===== config.mk =====
export PLATFORM = ihp-sg13g2
export DESIGN_NAME = dl_top
export DESIGN_NICKNAME = d
export VERILOG_FILES = /design/src/rtl/dl_top.sv
export SDC_FILE = /design/constraint.sdc
export NUM_CORES = 1
export LEC_CHECK = 0
export ABC_CLOCK_PERIOD_IN_PS = 2700
export BUFFER_PORTS_ARGS = -buffer_cell sg13g2_buf_2
export CAP_MARGIN = 20
export CORE_MARGIN = 17
export CORE_UTILIZATION = 55
export CTS_CLUSTER_SIZE = 8
export DETAILED_ROUTE_END_ITERATION = 8
export PLACE_DENSITY = 0.82
export SYNTH_ARGS = -nofsm -noshare
export SYNTH_HDL_FRONTEND = slang
export SYNTH_SLANG_ARGS = --single-unit

===== constraint.sdc =====
create_clock -name i_clk -period 2.7 [get_ports i_clk]
set_input_delay 0.27 -clock i_clk [delete_from_list [all_inputs] [get_ports i_clk]]
set_output_delay 0.27 -clock i_clk [all_outputs]
set_load 0.1 [all_outputs]

===== src/rtl/dl_top.sv =====
// Digital lock: 3-digit hex password with set/verify/freeze states and 7-segment readout.
// Latency: a button action lands on the 3rd rising i_clk edge that samples the button high.
// Backpressure: none; presses during FREEZE, or losing a same-cycle conflict, are dropped.
//
// Ports:
//   i_clk, i_hard_reset (async active-low; deassertion synchronized internally)
//   i_digit           hex digit to enter
//   i_confirm_getter  push-button, shifts i_digit into the 3-digit entry buffer
//   i_confirm_FSM     push-button, submits the entry buffer to the state machine
//   i_switch          push-button, VERIFY -> SET
//   i_en_display      1 shows the entry buffer, 0 blanks it
//   o_7seg_input      live i_digit glyph (never blanked)
//   o_7seg2/1/0       entry buffer, oldest digit on o_7seg2
//   o_state_7seg      S / U / F glyph
//   o_trials_7seg     remaining trials
//   o_correct_led, o_incorrect_led  result of the last verification
module dl_top #(
  parameter int FREEZE_CYCLES = 500
) (
  input  logic       i_clk,
  input  logic       i_hard_reset,
  input  logic [3:0] i_digit,
  input  logic       i_confirm_getter,
  input  logic       i_confirm_FSM,
  input  logic       i_en_display,
  input  logic       i_switch,
  output logic [6:0] o_7seg_input,
  output logic [6:0] o_7seg2,
  output logic [6:0] o_7seg1,
  output logic [6:0] o_7seg0,
  output logic [6:0] o_state_7seg,
  output logic [6:0] o_trials_7seg,
  output logic       o_correct_led,
  output logic       o_incorrect_led
);

  localparam int CW = (FREEZE_CYCLES > 1) ? $clog2(FREEZE_CYCLES) : 1;
  localparam logic [6:0] SEG_BLANK = 7'b1111111;

  typedef enum logic [1:0] {
    ST_SET    = 2'd0,
    ST_VERIFY = 2'd1,
    ST_FREEZE = 2'd2
  } state_e;

  // Active-low hex font, bit order {g,f,e,d,c,b,a}.
  function automatic logic [6:0] hex7(input logic [3:0] v);
    case (v)
      4'h0: hex7 = 7'b1000000;
      4'h1: hex7 = 7'b1111001;
      4'h2: hex7 = 7'b0100100;
      4'h3: hex7 = 7'b0110000;
      4'h4: hex7 = 7'b0011001;
      4'h5: hex7 = 7'b0010010;
      4'h6: hex7 = 7'b0000010;
      4'h7: hex7 = 7'b1111000;
      4'h8: hex7 = 7'b0000000;
      4'h9: hex7 = 7'b0010000;
      4'hA: hex7 = 7'b0001000;
      4'hB: hex7 = 7'b0000011;
      4'hC: hex7 = 7'b1000110;
      4'hD: hex7 = 7'b0100001;
      4'hE: hex7 = 7'b0000110;
      default: hex7 = 7'b0001110;
    endcase
  endfunction

  // Reset: asserts asynchronously, releases on the 2nd clock edge.
  logic [1:0] rst_sync_q, rst_sync_d;
  logic       rst_n;

  always_comb begin
    rst_sync_d = {rst_sync_q[0], 1'b1};
  end

  always_ff @(posedge i_clk or negedge i_hard_reset) begin
    if (!i_hard_reset) rst_sync_q <= 2'b00;
    else               rst_sync_q <= rst_sync_d;
  end

  assign rst_n = rst_sync_q[1];

  // Button conditioning, bit 0 = getter, 1 = confirm_FSM, 2 = switch.
  // sync1 -> sync2 -> prev; a press is sync2 high while prev is still low.
  logic [2:0] sync1_q, sync1_d, sync2_q, sync2_d, prev_q, prev_d;
  logic [2:0] btn_edge;

  always_comb begin
    sync1_d  = {i_switch, i_confirm_FSM, i_confirm_getter};
    sync2_d  = sync1_q;
    prev_d   = sync2_q;
    btn_edge = sync2_q & ~prev_q;
  end

  logic get_evt, cfm_evt, sw_evt;
  assign get_evt = btn_edge[0];
  assign cfm_evt = btn_edge[1];
  assign sw_evt  = btn_edge[2];

  // Lock state.
  state_e         state_q, state_d;
  logic [11:0]    pw_q, pw_d;
  logic [11:0]    buf_q, buf_d;      // [11:8] oldest, [3:0] newest
  logic [1:0]     trials_q, trials_d;
  logic           cled_q, cled_d;
  logic           iled_q, iled_d;
  logic [CW-1:0]  cnt_q, cnt_d;

  always_comb begin
    state_d  = state_q;
    pw_d     = pw_q;
    buf_d    = buf_q;
    trials_d = trials_q;
    cled_d   = cled_q;
    iled_d   = iled_q;
    cnt_d    = cnt_q;

    case (state_q)
      ST_SET: begin
        if (cfm_evt) begin
          pw_d     = buf_q;
          state_d  = ST_VERIFY;
          trials_d = 2'd3;
          cled_d   = 1'b0;
          iled_d   = 1'b0;
          buf_d    = '0;
        end else if (get_evt) begin
          buf_d = {buf_q[7:0], i_digit};
        end
      end

      ST_VERIFY: begin
        if (cfm_evt) begin
          buf_d = '0;
          if (buf_q == pw_q) begin
            cled_d   = 1'b1;
            iled_d   = 1'b0;
            trials_d = 2'd3;
          end else begin
            cled_d = 1'b0;
            iled_d = 1'b1;
            if (trials_q != 2'd0) trials_d = trials_q - 2'd1;
            // Last trial spent: lock out.
            if (trials_q <= 2'd1) begin
              state_d = ST_FREEZE;
              cnt_d   = '0;
            end
          end
        end else if (sw_evt) begin
          state_d = ST_SET;
          cled_d  = 1'b0;
          iled_d  = 1'b0;
        end else if (get_evt) begin
          buf_d = {buf_q[7:0], i_digit};
        end
      end

      ST_FREEZE: begin
        buf_d  = '0;
        cled_d = 1'b0;
        iled_d = 1'b1;
        // cnt counts 0..FREEZE_CYCLES-1, so the lock spends exactly FREEZE_CYCLES cycles here.
        if (cnt_q == CW'(FREEZE_CYCLES - 1)) begin
          state_d  = ST_VERIFY;
          trials_d = 2'd3;
          cled_d   = 1'b0;
          iled_d   = 1'b0;
          cnt_d    = '0;
        end else begin
          cnt_d = cnt_q + CW'(1);
        end
      end

      default: begin
        state_d = ST_SET;
      end
    endcase
  end

  always_ff @(posedge i_clk or negedge rst_n) begin
    if (!rst_n) begin
      sync1_q  <= '0;
      sync2_q  <= '0;
      prev_q   <= '0;
      state_q  <= ST_SET;
      pw_q     <= '0;
      buf_q    <= '0;
      trials_q <= 2'd3;
      cled_q   <= 1'b0;
      iled_q   <= 1'b0;
      cnt_q    <= '0;
    end else begin
      sync1_q  <= sync1_d;
      sync2_q  <= sync2_d;
      prev_q   <= prev_d;
      state_q  <= state_d;
      pw_q     <= pw_d;
      buf_q    <= buf_d;
      trials_q <= trials_d;
      cled_q   <= cled_d;
      iled_q   <= iled_d;
      cnt_q    <= cnt_d;
    end
  end

  // Display.
  always_comb begin
    o_7seg_input = hex7(i_digit);
    o_7seg2      = i_en_display ? hex7(buf_q[11:8]) : SEG_BLANK;
    o_7seg1      = i_en_display ? hex7(buf_q[7:4])  : SEG_BLANK;
    o_7seg0      = i_en_display ? hex7(buf_q[3:0])  : SEG_BLANK;
    case (state_q)
      ST_SET:    o_state_7seg = 7'b0010010;
      ST_VERIFY: o_state_7seg = 7'b1000001;
      ST_FREEZE: o_state_7seg = 7'b0001110;
      default:   o_state_7seg = SEG_BLANK;
    endcase
    o_trials_7seg = hex7({2'b00, trials_q});
  end

  assign o_correct_led   = cled_q;
  assign o_incorrect_led = iled_q;

endmodule


## Word level (Yosys, flattened, before mapping)

Memories as Yosys holds them, arrays and structs flattened.
Cells that the tools add are included.

| storage, ports and cells | value |
|---|---|
| register bits | 50 |
| memory bits (read-only) | 448 |
| bits of input ports | 10 |
| output and inout port bits | 44 |
| word-level logic and storage cells | 85 |
| memories kept | 4 |

| operators by class | value |
|---|---|
| add/subtract/negate cells | 2 |
| $lt $le $gt $ge | 1 |
| eq/ne operators | 17 |
| muxes and demuxes | 37 |
| bitwise operators | 2 |
| reduce and logical (&&, ||, !) cells | 11 |

Memory list:

| name | depth | bits a word | read ports | clocked after Yosys merged registers in | write ports | line | source |
|---|---|---|---|---|---|---|---|
| (no name shown) | 16 | 7 | 1 | 0 | 0 | 48 | `case (v)` |
| (no name shown) | 16 | 7 | 1 | 0 | 0 | 48 |  |
| (no name shown) | 16 | 7 | 1 | 0 | 0 | 48 |  |
| (no name shown) | 16 | 7 | 1 | 0 | 0 | 48 |  |

Operators with widths:

| operator | number |
|---|---|
| $mux 12 | 4 |
| $mux 9 | 4 |
| $pmux 12 s3 | 1 |
| $pmux 7 s4 | 1 |
| $mux 2 | 11 |
| $mux 7 | 3 |
| $pmux 7 s3 | 1 |
| $pmux 9 s2 | 1 |
| $ne 3x3->1 const B | 5 |
| $eq 12x12->1 | 1 |
| $pmux 2 s3 | 2 |
| $ne 2x2->1 const B | 5 |
| $reduce_and 5->1 | 2 |
| $add 9x1->9 const B | 1 |
| $eq 9x9->1 const B | 1 |
| $mux 1 | 7 |
| $eq 2x2->1 const B | 3 |
| $pmux 1 s3 | 2 |
| $eq 2x1->1 const B | 2 |
| $logic_not 2->1 | 2 |
| $reduce_and 2->1 | 2 |
| $reduce_and 4->1 | 1 |
| $reduce_bool 2->1 | 2 |
| $and 3x3->3 | 1 |
| other kinds (5) | 5 |

## Logic depth before layout (Yosys ltp)

Gate-level depths: netlist of the first run.

| depth | value |
|---|---|
| depth after elaboration | 6 |
| gate-level depth with buffers | 7 |
| mapped depth without buffers | 6 |

## Least setup slack after synthesis of the first run

No wires, ideal clock.

| path | value |
|---|---|
| kind | reg-to-output |
| from | register trials_q[1] |
| to | output o_trials_7seg[3] |
| arrival time | 1.712 ns |
| data required time | 2.430 ns |
| slack | 0.718 ns |
| stages on the path, launching flop included | 3 |
| buffers on the path | 1 |
| cells stage by stage | dfrbpq_1 -> nor2b_1 -> buf_1 |

| on the way | value |
|---|---|
| word-level cells in the longest chain between the ends | 2 |
| elaborated cells on any way between the ends | 5 |
| classes of those cells | 3 x eq/ne; 1 x mux; 1 x reduce/logical |

RTL lines:

| element | line | source |
|---|---|---|
| from (decl) | 104 | `logic [1:0] trials_q, trials_d;` |
| from (signal assigned) | 199 | `trials_q <= trials_d;` |
| $eq 2x2->1, or another cell as far along | 48 |  |
| $pmux 7 s4 (*) | 48 |  |
| to (decl) | 32 | `output logic [6:0] o_trials_7seg,` |

Every way passes the cells marked *; elsewhere a longest branch is shown, timed or not. The select of a mux whose other input is x is not followed.

## Worst setup path after layout of the first run

| path | value |
|---|---|
| from | register buf_q[10] |
| to | output o_7seg2[1] |

| on the way | value |
|---|---|
| word-level cells in the longest chain between the ends | 2 |

RTL lines:

| element | line | source |
|---|---|---|
| from (decl) | 103 | `logic [11:0] buf_q, buf_d;` |
| from (signal assigned) | 198 | `buf_q <= buf_d;` |
| $mem_v2 16x7 | n/a |  |
| $mux 7 | 209 | `o_7seg2 = i_en_display ? hex7(buf_q[11:8]) : SEG_BLANK;` |
| to (decl) | 28 | `output logic [6:0] o_7seg2,` |

No other way between the ends.

==> flow_summary_export.csv, run 1 <==
group,metric,value,unit
outcome,status,"complete, no violations",
synth,synth_top_area_cell,"dfrbpq_1",
synth,synth_nets,402,
setup_path,r2r_slack,1230,ps
cells_and_area,fin_util,0.6328,
hold_path,holdCritPathClass,"in2reg",
place,place_hpwl,7557,um
floorplan,start_util,0.5757,
cells_and_area,multi_input_area,2867,um2
cts,cts_setup_buffers,0,
timing,final_hold_viol_count,0,
global_route,grt_max_degree,9,
timing,finalCritPeriodShare,0.6249,
drt,drc,0,
drt,drt-initial-drc-count,126,
timing,worst_slew_pin_slew,703.3,ps
power,power_density,579.6,nW/um2
timing,fin_crit,1687,ps
power,p_switching,1663,uW
cells_and_area,drive_gt1_frac,0.1355,
cts,ctsResizeCount,0,
timing,fanout_violations,0,
synth,synth_comb_area_leader,"simple AND/OR/NAND/NOR gates",
power,peakVddDrop,0.006619,V
global_route,grt.total_usage,0.07176,
synth,yosysMostFrequentCell,"nand2_1",
cells_and_area,seqCellArea,2449,um2
cells_and_area,syn2layout_area_growth,9.928,%
place,numPortBuffers,52,
synth,synthTopCellsByArea,"dfrbpq_1 (43%), o21ai_1 (7.4%), nand2_1 (6.9%)",
drt,wl_per_cell,20.43,um
place,dpl_worst_slack,1255,ps
power,p_clk_frac,0.078,
cts,clk_latency,230,ps
hold_path,whs_endpoint,"sync1_q[1]",
setup_path,timing.rr.end,"pw_q[1]",
cells_and_area,antenna_cells,0,
cts,ctsHoldBuffers,0,
synth,synth_cells,392,
power,swShare,0.4533,
setup_path,worstPathArrival,1420,ps
cells_and_area,fillCellCount,537,
cts,cts_root_buffer,"buf_4",
synth,synth-compound-area-share,0.1286,
synth,synth_cell_type_count,28,
timing,finalSetupViolCount,0,
synth,avgSynthCellArea,14.69,um2
drt,antenna_left,0,
floorplan,num_rows,26,
place,placed_cells,450,
timing,finClkSkew,5.958,ps
synth,synthXorXnorAreaFrac,0.04034,
power,cellLeakagePower,0.2579,uW
drt,finalWirelength,9500,um
cells_and_area,nNetsFinal,471,
synth,muxShareOfSynthArea,0.05673,
synth,synthSimpleGateAreaFrac,0.2723,
setup_path,crit_path_max_fanout,6,
hold_path,hold_path.startpoint,"i_confirm_FSM",
synth,netlist_top_cells_count,"nand2_1 (55), dfrbpq_1 (50), o21ai_1 (47)",
synth,ys_seq_area_frac,0.4255,
timing,slew_headroom,0.7195,
hold_path,holdPathStages,1,
power,seq_power_share,0.398,
global_route,grt_remaining_overflow,0,
cts,cts_buffer_depth,2,
cts,cts.reportedPaths.clkPinSlew,50,ps
cts,cts_buffers,9,
floorplan,core_area,10000,um2
drt,viasPerCell,5.869,
setup_path,r2r_start,"prev_q[1]",
drt,vias,2729,
timing,rsz0062_at_grt,"false",
cts,htree_levels,3,
synth,synth_area,5757,um2
place,gp_congestion,0.5107,
setup_path,worstSetupPathType,"reg2out",
setup_path,endpoint_kind,"output pin",
floorplan,dieArea,18580,um2
timing,max_freq,592.7,MHz
floorplan,tap_cells,0,
drt,drtPass1Iterations,4,
global_route,grt_pass1_vias,2681,
floorplan,pin_count,54,
global_route,grt_pass1_wl,15630,um
cts,numClockSinks,50,
floorplan,fp.dieH,136.3,um
synth,yosys_register_bits,50,
synth,synth_warnings,1,
synth,synth-main-ff-cell,"dfrbpq_1",
power,p_comb_frac,0.523,
setup_path,r2r_cells,4,
cts,cts_tree,"built",
drt,wl_metal3,4001,um
setup_path,cp.required,2430,ps
floorplan,die_w,136.3,um
cells_and_area,final_cell_count_no_fill,465,
drt,metal4RoutedLength,173,um
setup_path,startpoint_type,"flip-flop",
power,power.total,3668,uW
synth,synth_top_area_frac,0.4255,
timing,fin_setup_tns,0,ps
power,internal-power,2005,uW
timing,finalWorstSetupSlack,1013,ps
drt,wl_metal2,5326,um
timing,drv_slew,0,
flow_run,drv_cap,0,
global_route,antenna_found_initial,0,
==> flip-flops by register name (all words and copies together), names as in the netlist <==
name,cells
buf_q,12
pw_q,12
cnt_q,9
prev_d,3
prev_q,3
sync1_q,3
rst_sync_q,2
state_q,2
trials_q,2
o_correct_led,1
o_incorrect_led,1
==> routing by layer <==
metal | vias to the layer above | GRT usage | part of all wire
Metal5 | - | 0 | 0
Metal4 | 0 | 0 | 0.018
Metal3 | 44 | 0.1061 | 0.42
Metal2 | 1198 | 0.1909 | 0.56
Metal1 | 1487 | - | -
==> critical path: stages (launching register included) <==
cell and delay (ps):
dfrbpq_1 220, buf_1 150, buf_1 150, nand2b_1 90, nor2_1 130, a21oi_1 70
mux2_1 120, nand2_1 40, buf_2 210
==> power by group through the flow <==
stage          clock network (uW)  logic (uW)  registers [uW]
5_1_grt                       326        2050            1490
3_5_place_dp                    0        1920            1480
6_report                      288        1920            1460
2_1_floorplan                   0        1600            1500
4_1_cts                       297        1930            1460
3_3_place_gp                    0        1890            1470
==> area by class of cell <==
| class | count | area share |
|---|---|---|
| Tie cell | 2 | 0.002294 |
| Sequential cell | 50 | 0.3870 |
| Timing Repair Buffer | 93 | 0.1216 |
| Clock buffer | 9 | 0.02064 |
| Clock inverter | 6 | 0.005161 |
| Multi-Input combinational cell | 293 | 0.4530 |
| Inverter | 12 | 0.01032 |
==> cell usage in the layout (no fill, tap or decap), drive strengths merged <==
master,count
buf,102
nand2,55
dfrbpq,50
o21ai,47
nand3,33
nand2b,20
nor2,19
a21oi,19
inv,18
mux2,18
xnor2,14
nor3,12
nor2b,11
a21o,9
and2,9
or2,7
nand3b,6
nand4,5
or3,4
xor2,2
a22oi,2
nor4,1
tielo,1
tiehi,1
==> per-stage QoR <==
step                      cell area (um2)  hold slack, ps
after floorplan                      5757           183.6
after global placement               6165           185.2
after detailed placement             6165           185.6
after CTS                            6329           113.1
after global routing                 6329           95.42
final                                6329           125.5
==> logic make-up (layout without fill, tap and decap cells) <==
group	count (synthesis)	count (layout)
compound gates	77	77
xor+xnor	16	16
buf+inv	47	120
flops	50	50
mux	18	18
other cells	2	2
simple gates	182	182
==> worst max-delay path by stage <==
stage | slack (ps) | cells after the start | end | startpoint
finish | 1010 | 8 | o_7seg2[1] | buf_q[10]
CTS | 1000 | 7 | o_7seg0[1] | buf_q[0]
global route | 870 | 7 | o_7seg0[1] | buf_q[0]
global placement | 1300 | 8 | o_7seg2[1] | buf_q[10]
floorplan | 720 | 2 | o_trials_7seg[3] | trials_q[1]
detailed placement | 1260 | 4 | pw_q[1] | prev_d[1]
No activity file was read; power rests on OpenSTA's default activity.
==> run 2, diff against run 1 <==
- ABC_CLOCK_PERIOD_IN_PS: 2700 -> 1400
- CORE_UTILIZATION: 55 -> 52
- PLACE_DENSITY: 0.82 -> 0.81
- clock period: 2.7 -> 1.4 ns (I/O delays scaled with it)
==> run 2 against run 1 <==
First-iteration DRC count is 20% higher. Cell area up 5.2%. Combinational power rose by 110%. Count of clock-buffer cells in the layout is the same. Setup slack worse by 910 ps. Die area rose by 4.3%.
==> flow_summary_export.csv, run 2 (same netlist as run 1, synthesis figures left out) <==
group,metric,value,unit
outcome,status,"complete, no violations",
floorplan,num_rows,27,
cells_and_area,drive_gt1_frac,0.1942,
drt,drt-initial-drc-count,151,
power,power_density,1112,nW/um2
cells_and_area,final_area,6657,um2
setup_path,worstPathArrival,1160,ps
power,peakVddDrop,0.01329,V
floorplan,start_util,0.5391,
timing,fanout_violations,0,
timing,drv_slew,0,
cells_and_area,antenna_cells,0,
cts,cts_tree,"built",
global_route,grt_pass1_wl,16620,um
drt,wl_per_cell,21.04,um
power,cellLeakagePower,0.2907,uW
flow_run,drv_cap,0,
place,place_hpwl,7826,um
cts,cts_root_buffer,"buf_4",
drt,antenna_left,0,
cts,clk_latency,230,ps
hold_path,holdCritPathClass,"in2async",
setup_path,crit_path_max_fanout,7,
timing,slew_headroom,0.8770,
cells_and_area,layout_commonest_cell,"nand2_1",
drt,vias,2884,
timing,finalWorstSetupSlack,103.7,ps
cells_and_area,final_cell_mix,"nand2_1 (55), buf_2 (51), o21ai_1 (47)",
place,placed_cells,458,
timing,finalCritPeriodShare,0.9259,
timing,finClkSkew,5.921,ps
cts,htree_levels,3,
floorplan,tap_cells,0,
setup_path,startpoint_type,"flip-flop",
setup_path,cp.required,1260,ps
global_route,grt_remaining_overflow,0,
cells_and_area,syn2layout_area_growth,15.63,%
setup_path,endpoint_kind,"output pin",
cells_and_area,final_cell_count_no_fill,479,
floorplan,dieArea,19380,um2
cts,cts_buffers,9,
cts,cts_buffer_depth,2,
floorplan,pin_count,54,
cts,numClockSinks,50,
place,gp_congestion,0.5349,
drt,viasPerCell,6.021,
place,numPortBuffers,52,
timing,rsz0062_at_grt,"true",
drt,finalWirelength,10080,um
place,dpl_worst_slack,183.6,ps
place,place_area,6256,um2
cts,cts.reportedPaths.clkPinSlew,50,ps
drt,drc,0,
power,power.total,7402,uW
floorplan,die_w,139.2,um
setup_path,worstSetupPathType,"reg2out",
cells_and_area,nNetsFinal,485,
global_route,grt_pass1_vias,2804,
drt,drtPass1Iterations,4,
timing,finalSetupViolCount,0,
cells_and_area,top_regs,"buf_q: 12 flops, pw_q: 12 flops, cnt_q: 9 flops",
floorplan,core_area,10680,um2
timing,worst_slew_pin_slew,308.5,ps
timing,final_hold_viol_count,0,
cells_and_area,fin_util,0.6233,
floorplan,fp.dieH,139.2,um
global_route,grt_max_degree,9,
global_route,antenna_found_initial,0,
timing,fin_crit,1296,ps
timing,max_freq,771.4,MHz
global_route,grt.total_usage,0.07217,
-- run 2: changes by cell type in the layout (fill, tap and decap cells not counted), moves of 3 or more --
cell / previous run / this run
dfrbpq_1: 50 / 44
nor2b_1: 10 / 7
dlygate4sd3_1: 0 / 3
nor2b_2: 1 / 4
buf_1: 41 / 36
buf_4: 9 / 22
dfrbpq_2: 0 / 6
nor2_2: 0 / 3
nor2_1: 19 / 16
buf_8: 0 / 4
-- run 2: cell type report --
cell class / instances / area [um2]
fill: 555 / 4023
inverter: 12 / 67.13
sequential: 50 / 2460
clock buffer: 9 / 130.6
multi-input combinational: 293 / 2896
clock inverter: 6 / 32.66
timing repair buffer: 107 / 1056
tie: 2 / 14.52
-- run 2: critical path, stage by stage, from the launching register on --
cell      delay, ps
dfrbpq_1        260
buf_2           150
inv_1            90
nor3_1          120
o21ai_1          80
nand3_1          60
buf_4           170
-- run 2: path summary, 6_finish.rpt --
path	depth (start not counted)	slack, ps	to	from
min in group i_clk	3	120	buf_q[3]	i_digit[3]
max in group asynchronous	2	540	buf_q[4]	rst_sync_q[1]
hold / removal	1	70	rst_sync_q[1]	i_hard_reset
setup / recovery	6	100	o_7seg0[1]	buf_q[0]
setup reg to reg	5	150	o_correct_led	buf_q[8]
hold reg to reg	0	200	prev_d[1]	sync1_q[1]
-- run 2: timing repair --
item	in CTS	in global routing
hold buffers	3	0
setup buffers	0	3
pin swaps	0	1
setup endpoints to repair	13	18
resized for setup	13	29
hold endpoints to repair	3	0
-- run 2: report_power, final --
group	internal, uW	switching, uW	total [uW]
clock network	250	314	564
logic	1320	2690	4010
registers	2540	293	2830
-- run 2: per-layer routing --
layer,part of all wire,track usage,wire (um)
Metal5,0,0,0
Metal2,0.56,0.1964,5646
Metal3,0.41,0.1039,4166
Metal4,0.026,0,262
-- run 2: metrics by stage --
stage / hold slack [ps] / setup TNS, ps
after global placement: 184.6 / 0
after global routing: 45.66 / -22.35
after CTS: 61.79 / 0
after detailed placement: 184.8 / 0
after floorplan: 172.2 / -147.5
final: 74.91 / 0
